[config.mk]
export PLATFORM = asap7
export DESIGN_NAME = crate_frame_serializer
export DESIGN_NICKNAME = d
export VERILOG_FILES = /design/src/rtl/crate_map_pkg.sv /design/src/rtl/row_find_next.sv /design/src/rtl/crate_frame_serializer.sv
export SDC_FILE = /design/constraint.sdc
export NUM_CORES = 2
export LEC_CHECK = 0
export BUFFER_PORTS_ARGS = -buffer_cell BUFx2_ASAP7_75t_R
export CORE_MARGIN = 3
export CORE_UTILIZATION = 50
export CORNER = BC
export DETAILED_ROUTE_END_ITERATION = 12
export MAX_ROUTING_LAYER = M5
export PLACE_DENSITY = 0.74
export RECOVER_POWER = 100
export SYNTH_ARGS = -nofsm -noshare
export SYNTH_HDL_FRONTEND = slang
export SYNTH_SLANG_ARGS = --single-unit
[constraint.sdc]
# times in ps, capacitances in fF
create_clock -name clk -period 9020 [get_ports clk]
set_input_delay 1804 -clock clk [delete_from_list [all_inputs] [get_ports clk]]
set_output_delay 1804 -clock clk [all_outputs]
set_load 1 [all_outputs]
[src/rtl/crate_map_pkg.sv]
// crate_map_pkg: shared definitions for the crate frame serializer.
//   - ROW_W / N_ROWS : frame geometry (38 rows of 38 bits)
//   - HDR_ROW_ID     : out_row value that marks the header word
//   - HDR_MARK       : fixed mark pattern carried in header bits [15:0]
//   - state_e        : serializer FSM states
//   - frame_hdr_t    : header bitfield layout
package crate_map_pkg;

  localparam int          ROW_W      = 38;
  localparam int          N_ROWS     = 38;
  localparam logic [5:0]  HDR_ROW_ID = 6'h3F;
  localparam logic [15:0] HDR_MARK   = 16'hAAAA;

  typedef enum logic [1:0] {
    IDLE = 2'd0,
    HDR  = 2'd1,
    ROWS = 2'd2
  } state_e;

  typedef struct packed {
    logic        done;       // [37]    one-cycle done strobe
    logic [10:0] crate_tag;  // [36:26]
    logic [9:0]  fiber_id;   // [25:16]
    logic [15:0] mark;       // [15:0]
  } frame_hdr_t;

  // Done strobe of a header word.
  function automatic logic hdr_is_done(input frame_hdr_t h);
    return h.done;
  endfunction

endpackage

[src/rtl/row_find_next.sv]
// row_find_next: priority search over a per-row nonzero mask.
//   mask_i  : bit r set when row r holds a nonzero value
//   start_i : first index allowed in the search (inclusive)
//   next_o  : lowest set index >= start_i (0 when none exists)
//   last_o  : no set bit lies above next_o, i.e. next_o is the final row to send
// Only used when the build defines ZERO_ROW_SKIP_EN.
module row_find_next
  import crate_map_pkg::*;
#(
  parameter int N_ROWS_P = crate_map_pkg::N_ROWS
) (
  input  logic [N_ROWS_P-1:0] mask_i,
  input  logic [5:0]          start_i,
  output logic [5:0]          next_o,
  output logic                last_o
);

  logic more_s;

  // Lowest qualifying index: scan downward so the lowest hit is written last.
  always_comb begin
    next_o = 6'd0;
    for (int i = N_ROWS_P - 1; i >= 0; i--) begin
      if (mask_i[i] && (6'(i) >= start_i)) begin
        next_o = 6'(i);
      end else begin
        next_o = next_o;
      end
    end
  end

  // Any nonzero row beyond the selected one means more rows follow.
  always_comb begin
    more_s = 1'b0;
    for (int i = 0; i < N_ROWS_P; i++) begin
      more_s = more_s | (mask_i[i] & (6'(i) > next_o));
    end
    last_o = ~more_s;
  end

endmodule

[src/rtl/crate_frame_serializer.sv]
// crate_frame_serializer: captures one mapper frame (header + N_ROWS rows) in a
// single cycle and replays it as ROW_W-bit words under valid/ready.
// Optional build macro: ZERO_ROW_SKIP_EN (zero rows are not sent).
// Ports:
//   clk, rst          clock, asynchronous active-high reset
//   hdr_in, rows_in   mapper header (bit ROW_W-1 = done strobe) and flattened rows
//   out_data/out_row  current word and its index (HDR_ROW_ID for the header)
//   out_valid/ready   stream handshake; out_sof/out_eof frame delimiters
//   busy              a frame is held and not fully sent
//   drop_cnt          saturating count of frames lost to overrun
module crate_frame_serializer
  import crate_map_pkg::*;
#(
  parameter int N_ROWS = crate_map_pkg::N_ROWS,
  parameter int ROW_W  = crate_map_pkg::ROW_W,
  parameter int CNT_W  = 8
) (
  input  logic                    clk,
  input  logic                    rst,
  input  logic [ROW_W-1:0]        hdr_in,
  input  logic [N_ROWS*ROW_W-1:0] rows_in,
  output logic [ROW_W-1:0]        out_data,
  output logic [5:0]              out_row,
  output logic                    out_valid,
  input  logic                    out_ready,
  output logic                    out_sof,
  output logic                    out_eof,
  output logic                    busy,
  output logic [CNT_W-1:0]        drop_cnt
);

  state_e             state_q, state_d;
  logic [5:0]         ptr_q, ptr_d;
  logic [ROW_W-1:0]   rows_q [N_ROWS];
  logic [ROW_W-1:0]   data_q, data_d;
  logic [5:0]         row_q, row_d;
  logic               valid_q, valid_d;
  logic               sof_q, sof_d;
  logic               eof_q, eof_d;
  logic [CNT_W-1:0]   drop_q, drop_d;

  logic               trig_s, accept_s, free_s, capture_s, drop_s;
  logic [5:0]         start_s, next_idx_s;
  logic               last_s, hdr_eof_s;

  assign trig_s    = hdr_is_done(frame_hdr_t'(hdr_in));
  assign accept_s  = valid_q & out_ready;
  // The block is free in IDLE or when the final beat leaves this very cycle.
  assign free_s    = (state_q == IDLE) | (accept_s & eof_q);
  assign capture_s = trig_s & free_s;
  assign drop_s    = trig_s & ~free_s;
  // After the header the search starts at row 0, otherwise just past ptr.
  assign start_s   = (state_q == HDR) ? 6'd0 : (ptr_q + 6'd1);

`ifdef ZERO_ROW_SKIP_EN
  logic [N_ROWS-1:0] nz_in_s, nz_q;

  // Per-row nonzero flags of the incoming frame.
  always_comb begin
    nz_in_s = '0;
    for (int r = 0; r < N_ROWS; r++) begin
      nz_in_s[r] = |rows_in[r*ROW_W +: ROW_W];
    end
  end

  // Nonzero mask travels with the captured frame.
  always_ff @(posedge clk or posedge rst) begin
    if (rst) begin
      nz_q <= '0;
    end else if (capture_s) begin
      nz_q <= nz_in_s;
    end else begin
      nz_q <= nz_q;
    end
  end

  row_find_next #(.N_ROWS_P(N_ROWS)) u_row_find_next (
    .mask_i  (nz_q),
    .start_i (start_s),
    .next_o  (next_idx_s),
    .last_o  (last_s)
  );

  // An all-zero frame is a lone header that also closes the frame.
  assign hdr_eof_s = ~|nz_in_s;
`else
  assign next_idx_s = start_s;
  assign last_s     = (start_s == 6'(N_ROWS - 1));
  assign hdr_eof_s  = 1'b0;
`endif

  // Next state, pointer and registered output word.
  always_comb begin
    state_d = state_q;
    ptr_d   = ptr_q;
    data_d  = data_q;
    row_d   = row_q;
    valid_d = valid_q;
    sof_d   = sof_q;
    eof_d   = eof_q;
    case (state_q)
      IDLE, HDR, ROWS: begin
        if (capture_s) begin
          state_d = HDR;
          ptr_d   = 6'd0;
          data_d  = hdr_in;
          row_d   = HDR_ROW_ID;
          valid_d = 1'b1;
          sof_d   = 1'b1;
          eof_d   = hdr_eof_s;
        end else if (accept_s && eof_q) begin
          state_d = IDLE;
          ptr_d   = 6'd0;
          data_d  = '0;
          row_d   = 6'd0;
          valid_d = 1'b0;
          sof_d   = 1'b0;
          eof_d   = 1'b0;
        end else if (accept_s) begin
          state_d = ROWS;
          ptr_d   = next_idx_s;
          data_d  = rows_q[next_idx_s];
          row_d   = next_idx_s;
          valid_d = 1'b1;
          sof_d   = 1'b0;
          eof_d   = last_s;
        end else begin
          state_d = state_q;
        end
      end
      default: begin
        state_d = IDLE;
        ptr_d   = 6'd0;
        data_d  = '0;
        row_d   = 6'd0;
        valid_d = 1'b0;
        sof_d   = 1'b0;
        eof_d   = 1'b0;
      end
    endcase
  end

  // Saturating overrun counter.
  always_comb begin
    if (drop_s && (drop_q != {CNT_W{1'b1}})) begin
      drop_d = drop_q + CNT_W'(1);
    end else begin
      drop_d = drop_q;
    end
  end

  // State, pointer, output and counter registers.
  always_ff @(posedge clk or posedge rst) begin
    if (rst) begin
      state_q <= IDLE;
      ptr_q   <= 6'd0;
      data_q  <= '0;
      row_q   <= 6'd0;
      valid_q <= 1'b0;
      sof_q   <= 1'b0;
      eof_q   <= 1'b0;
      drop_q  <= '0;
    end else begin
      state_q <= state_d;
      ptr_q   <= ptr_d;
      data_q  <= data_d;
      row_q   <= row_d;
      valid_q <= valid_d;
      sof_q   <= sof_d;
      eof_q   <= eof_d;
      drop_q  <= drop_d;
    end
  end

  // Row buffer loads the whole frame on capture.
  always_ff @(posedge clk or posedge rst) begin
    if (rst) begin
      for (int r = 0; r < N_ROWS; r++) rows_q[r] <= '0;
    end else if (capture_s) begin
      for (int r = 0; r < N_ROWS; r++) rows_q[r] <= rows_in[r*ROW_W +: ROW_W];
    end else begin
      for (int r = 0; r < N_ROWS; r++) rows_q[r] <= rows_q[r];
    end
  end

  assign out_data  = data_q;
  assign out_row   = row_q;
  assign out_valid = valid_q;
  assign out_sof   = sof_q;
  assign out_eof   = eof_q;
  assign busy      = (state_q != IDLE);
  assign drop_cnt  = drop_q;

endmodule

**After elaboration in Yosys (flattened, before gate mapping)**

Cells that the tools add are included.

- Register bits: 1507
- Latch bits: 0
- RAM bits: 0
- Bits in read-only memories: 0
- Input port bits: 1485
- Output and inout bits: 56
- Word-level logic and storage cells: 96
- Memories: 0

- Add/sub/neg operators: 2
- Multipliers: 0
- Divide/modulo/power cells: 0
- Magnitude comparators: 1
- Equal/unequal tests: 5
- Shifts and indexed selects: 0
- Muxes and demuxes: 30
- Bitwise logic cells: 7
- Reduce and logical (&&, ||, !) cells: 5

Operators with widths:

| operator | number |
|---|---|
| $bmux 38 s6 | 1 |
| $mux 38 | 6 |
| $mux 6 | 7 |
| $mux 1 | 12 |
| $add 8x1->8 const B | 1 |
| $mux 2 | 4 |
| $ne 8x8->1 const B | 1 |
| $ge 7x7->1 const B | 1 |
| $not 6->7 | 1 |
| $add 6x1->6 const B | 1 |
| $eq 6x6->1 const B | 1 |
| $and 1x1->1 | 4 |
| $ne 4x4->1 const B | 1 |
| $reduce_or 3->1 | 1 |
| $eq 2x1->1 const B | 1 |
| $eq 2x2->1 const B | 1 |
| $logic_and 1x1->1 | 2 |
| $logic_not 2->1 | 1 |
| $reduce_bool 2->1 | 1 |
| $not 1->1 | 1 |
| $or 1x1->1 | 1 |

**Logic depth before layout (Yosys ltp)**

- Depth after elaboration: 10
- Depth in mapped cells: 12
- Mapped depth without buffers: 8

**Worst setup path before layout**

Ideal clock, no wire load.

- Path type: input to register
- From: input port out_ready
- To: register rows_q[114] in the netlist's numbering
- Data arrival time: 1979.8 ps
- Data required time: 9005.3 ps
- Path slack: 7025.5 ps
- Stages: 9
- Buffers on the path: 4
- Cells stage by stage: INVx1 > OR3x1 > AO21x1 > BUFx2 > BUFx2 > BUFx2 > BUFx2 > NAND2x1 > OA21x2

- Word-level cells in the longest chain between the ends: 4

RTL lines:

| element | RTL line | RTL |
|---|---|---|
| start: declaration | crate_frame_serializer.sv:25 | `input logic out_ready,` |
| $and 1x1->1 | crate_frame_serializer.sv:47 | `assign accept_s = valid_q & out_ready;` |
| $and 1x1->1 | crate_frame_serializer.sv:49 | `assign free_s = (state_q == IDLE) \| (accept_s & eof_q);` |
| $or 1x1->1 | crate_frame_serializer.sv:49 |  |
| $and 1x1->1 | crate_frame_serializer.sv:50 | `assign capture_s = trig_s & free_s;` |
| end: declaration | crate_frame_serializer.sv:34 | `logic [ROW_W-1:0] rows_q [N_ROWS];` |

Every way passes these cells.
A chain may end at the register's enable or synchronous reset.

==> results.sh <==
export IMPL_skew_ps=13.1
export IMPL_post_cts_setup_buffers=0
export IMPL_clk_path_buf_depth=3
export IMPL_ys_ff_latch=1506
export IMPL_rr_worst_depth=6
export IMPL_async_flop_share=1.00
export IMPL_cts_hold_buffers=0
export IMPL_vias_per_cell=8.78
export IMPL_post_cts_resize_count=0
export IMPL_clkSinkCount=1506
export IMPL_grt_max_degree=140
export IMPL_start_util=0.506
export IMPL_cp_end_kind="async pin"
export IMPL_drtPass1Iterations=7
export IMPL_drv_cap=21
export IMPL_first_global_vias=71000
export IMPL_period_share=0.302
export IMPL_grt_first_pass_wirelength_um=55900
export IMPL_dieArea_mm2=0.00277
export IMPL_clkTransAtPathRegs_ps=14
export IMPL_clockRootBuffer="BUFx16f"
export IMPL_route_detailed_drc=0
export IMPL_cts_buffers=79
export IMPL_multi_input_area_um2=465
export IMPL_synth_ff_type="DFFASRHQNx1"
export IMPL_setup_viol=0
export IMPL_syn_area_per_cell_um2=0.163
export IMPL_pwr_share_seq=0.367
export IMPL_area_delta_synth_final_pct=18.2
export IMPL_crit_path_end="rows_q[295]$_DFFE_PP0P_"
export IMPL_max_freq_mhz=367
export IMPL_setup_tns_ps=0
export IMPL_critPathLaunchType="input port"
export IMPL_required_ps=9122
export IMPL_final_cells=9780
export IMPL_p_clk_frac=0.156
export IMPL_switchingPower_mw=0.515
export IMPL_failed_checks="capacitance limit, slew limit"
export IMPL_status="complete, but fails checks"
export IMPL_fp_dieW_um=52.6
export IMPL_drt_total_wl_um=42200
export IMPL_detail_route_antenna_nets=0
export IMPL_io_buffer_count=1540
export IMPL_rows=171
export IMPL_drive_gt1_frac=0.438
export IMPL_finalWorstSetupSlack_ps=6297
export IMPL_cpMaxStageDelayCell="BUFx2"
export IMPL_place_gp_congestion=0.717
export IMPL_cts_tree="built"
export IMPL_critical_path_max_stage_delay_ps=143
export IMPL_hold_viol_final=0
export IMPL_fin_area_mm2=0.00129
export IMPL_crit_fanout=101
export IMPL_path_common_cell="BUFx2"
export IMPL_worstSetupPathType="input port to async pin"
export IMPL_place_ws_ps=6684
export IMPL_antenna_diode_count=0
export IMPL_insertion_delay_ps=90
export IMPL_pwr_share_comb=0.477
export IMPL_wl_m4_um=8910
export IMPL_m3_length_um=17700
export IMPL_final_max_slew_violation_count=2383
export IMPL_p_leak_nw=621
export IMPL_core_mm2=0.00215
export IMPL_syn_inst=6683
export IMPL_place_inst=9624
export IMPL_hold_slack_ps=41.4
export IMPL_power_mw=1.48
export IMPL_wl_per_cell_um=4.31
export IMPL_powerDensity_mw_per_mm2=1150
export IMPL_place_area_mm2=0.00124
export IMPL_h_tree_depth=3
export IMPL_yosysSeqAreaShare=0.525
export IMPL_fin_util=0.598
export IMPL_p_int_mw=0.963
export IMPL_ios=1541
export IMPL_crit_chain="BUFx2, INVx1, BUFx2, BUFx2, BUFx2, BUFx2, BUFx2"
export IMPL_yosysUniqueCellTypes=43
export IMPL_timing_rr_end="rows_q[581]$_DFFE_PP0P_"
export IMPL_tightestPinTransition_ps=607
export IMPL_nFillCells=10800
export IMPL_wl_m2_um=12300
export IMPL_nets=10800
export IMPL_switching_share=0.348
export IMPL_highest_layer="M5"
export IMPL_vdd_drop_max_mv=0.420
export IMPL_first_iter_violations=3208
export IMPL_hold_start="drop_cnt[7]$_DFFE_PP0P_"
export IMPL_gr_total_overflow=0
export IMPL_syn_area_mm2=0.00109
export IMPL_register_area_um2=571
export IMPL_rsz0062_at_grt="no"
export IMPL_worst_ep_arrival_time_ps=2825
export IMPL_finalCriticalPeriod_ps=2723
export IMPL_rrSetupSlack_ps=7968
export IMPL_grtUsageTotal=0.225
export IMPL_vias=85900
export IMPL_r2r_start="out_sof$_DFFE_PP0P_"
export IMPL_die_h_um=52.6
export IMPL_hpwl_um=32400
export IMPL_min_path_type="flop to flop"
export IMPL_relSlewSlack=-0.896
export IMPL_crit_path_start="rst"
export IMPL_yosys_warnings=1
[critical path, delay by kind of cell]
family	cells	cell delay, ps
buffers and inverters	7	762
[layout by cell type (no fill, tap or decap), drive strengths merged, types with 12 or more instances in the layout]
cell | Yosys | routed
OA222 | 203 | 203
OA21 | 1457 | 1457
AND3 | 18 | 18
AO22 | 27 | 27
AND4 | 101 | 101
OA211 | 118 | 118
OR3 | 34 | 34
OAI21 | 44 | 44
AO32 | 47 | 47
OA22 | 363 | 363
INV | 143 | 162
TIEHI | 1 | 1506
AOI21 | 12 | 12
NOR2 | 38 | 38
BUF | 608 | 1749
DFFASRHQN | 1506 | 1506
AND2 | 39 | 39
AO222 | 30 | 30
OR2 | 86 | 86
NAND2 | 1564 | 1564
AO221 | 56 | 56
AO21 | 159 | 159
[synthesized netlist by cell type (7+ instances only)]
cell         number  area share
OAI21x1          44      0.0047
OA211x2         118       0.013
NOR2x1           35      0.0028
AO21x1          157       0.013
OR2x2            86      0.0069
BUFx2           567       0.038
AND2x2           38      0.0031
OR3x1            34      0.0027
AO221x1          56      0.0075
AO222x2          30      0.0048
XNOR2x2           8      0.0012
NAND2x1        1561        0.13
OR4x1             7     0.00066
AND4x1          101      0.0095
INVx1           140      0.0056
OA222x2         203       0.033
AND3x1           17      0.0014
DFFASRHQNx1    1506        0.52
BUFx3            28      0.0023
AO32x1           47      0.0050
AOI21x1          12      0.0013
OA21x2         1457        0.14
AO22x1           27      0.0033
OA22x2          363       0.049
[worst min-delay path by stage]
stage / end / slack (ps) / cells past startpoint
6_report: drop_cnt[7]$_DFFE_PP0P_ / 41 / 1
5_1_grt: drop_cnt[7]$_DFFE_PP0P_ / 42 / 1
4_1_cts: drop_cnt[7]$_DFFE_PP0P_ / 41 / 1
3_5_place_dp: drop_cnt[7]$_DFFE_PP0P_ / 41 / 1
3_3_place_gp: drop_cnt[7]$_DFFE_PP0P_ / 40 / 1
2_1_floorplan: drop_cnt[7]$_DFFE_PP0P_ / 38 / 1
[power groups by stage]
stage          logic (mW)  registers [mW]  clock network, mW
2_1_floorplan       0.561           0.581                  0
5_1_grt             0.722           0.546              0.237
4_1_cts             0.673           0.539              0.230
3_5_place_dp        0.671           0.544                  0
6_report            0.706           0.542              0.231
3_3_place_gp        0.664           0.543                  0
[state kept, by name, indices dropped and copies added, names as in the netlist]
register   cells
rows_q      1444
out_data      38
drop_cnt       8
out_row        6
ptr_q          6
out_eof        1
out_sof        1
out_valid      1
state_q        1
[area by class of cell]
cell class	instances	share of cell area
inverter	143	0.00489
clock inverter	23	0.00236
tie	1506	0.0512
clock buffer	121	0.0321
sequential	1506	0.444
multi-input combinational	4425	0.362
tap	428	0.00970
timing repair buffer	1628	0.0944
[logic make-up after synthesis]
| logic type | share of synthesized area |
|---|---|
| XOR/XNOR | 0.00150 |
| AND/OR/NAND/NOR | 0.154 |
| other | 0.0000402 |
| buffers and inverters | 0.0480 |
| AO/OA/AOI/OAI | 0.272 |
| flip-flops | 0.525 |
[metal layers]
layer | GRT usage | vias up
M5 | 0.0772 | 0
M1 | - | 27300
M3 | 0.301 | 9280
M7 | - | -
M4 | 0.116 | 1375
M2 | 0.372 | 48000
M6 | - | 0
Power figures use the tool's default switching activity.
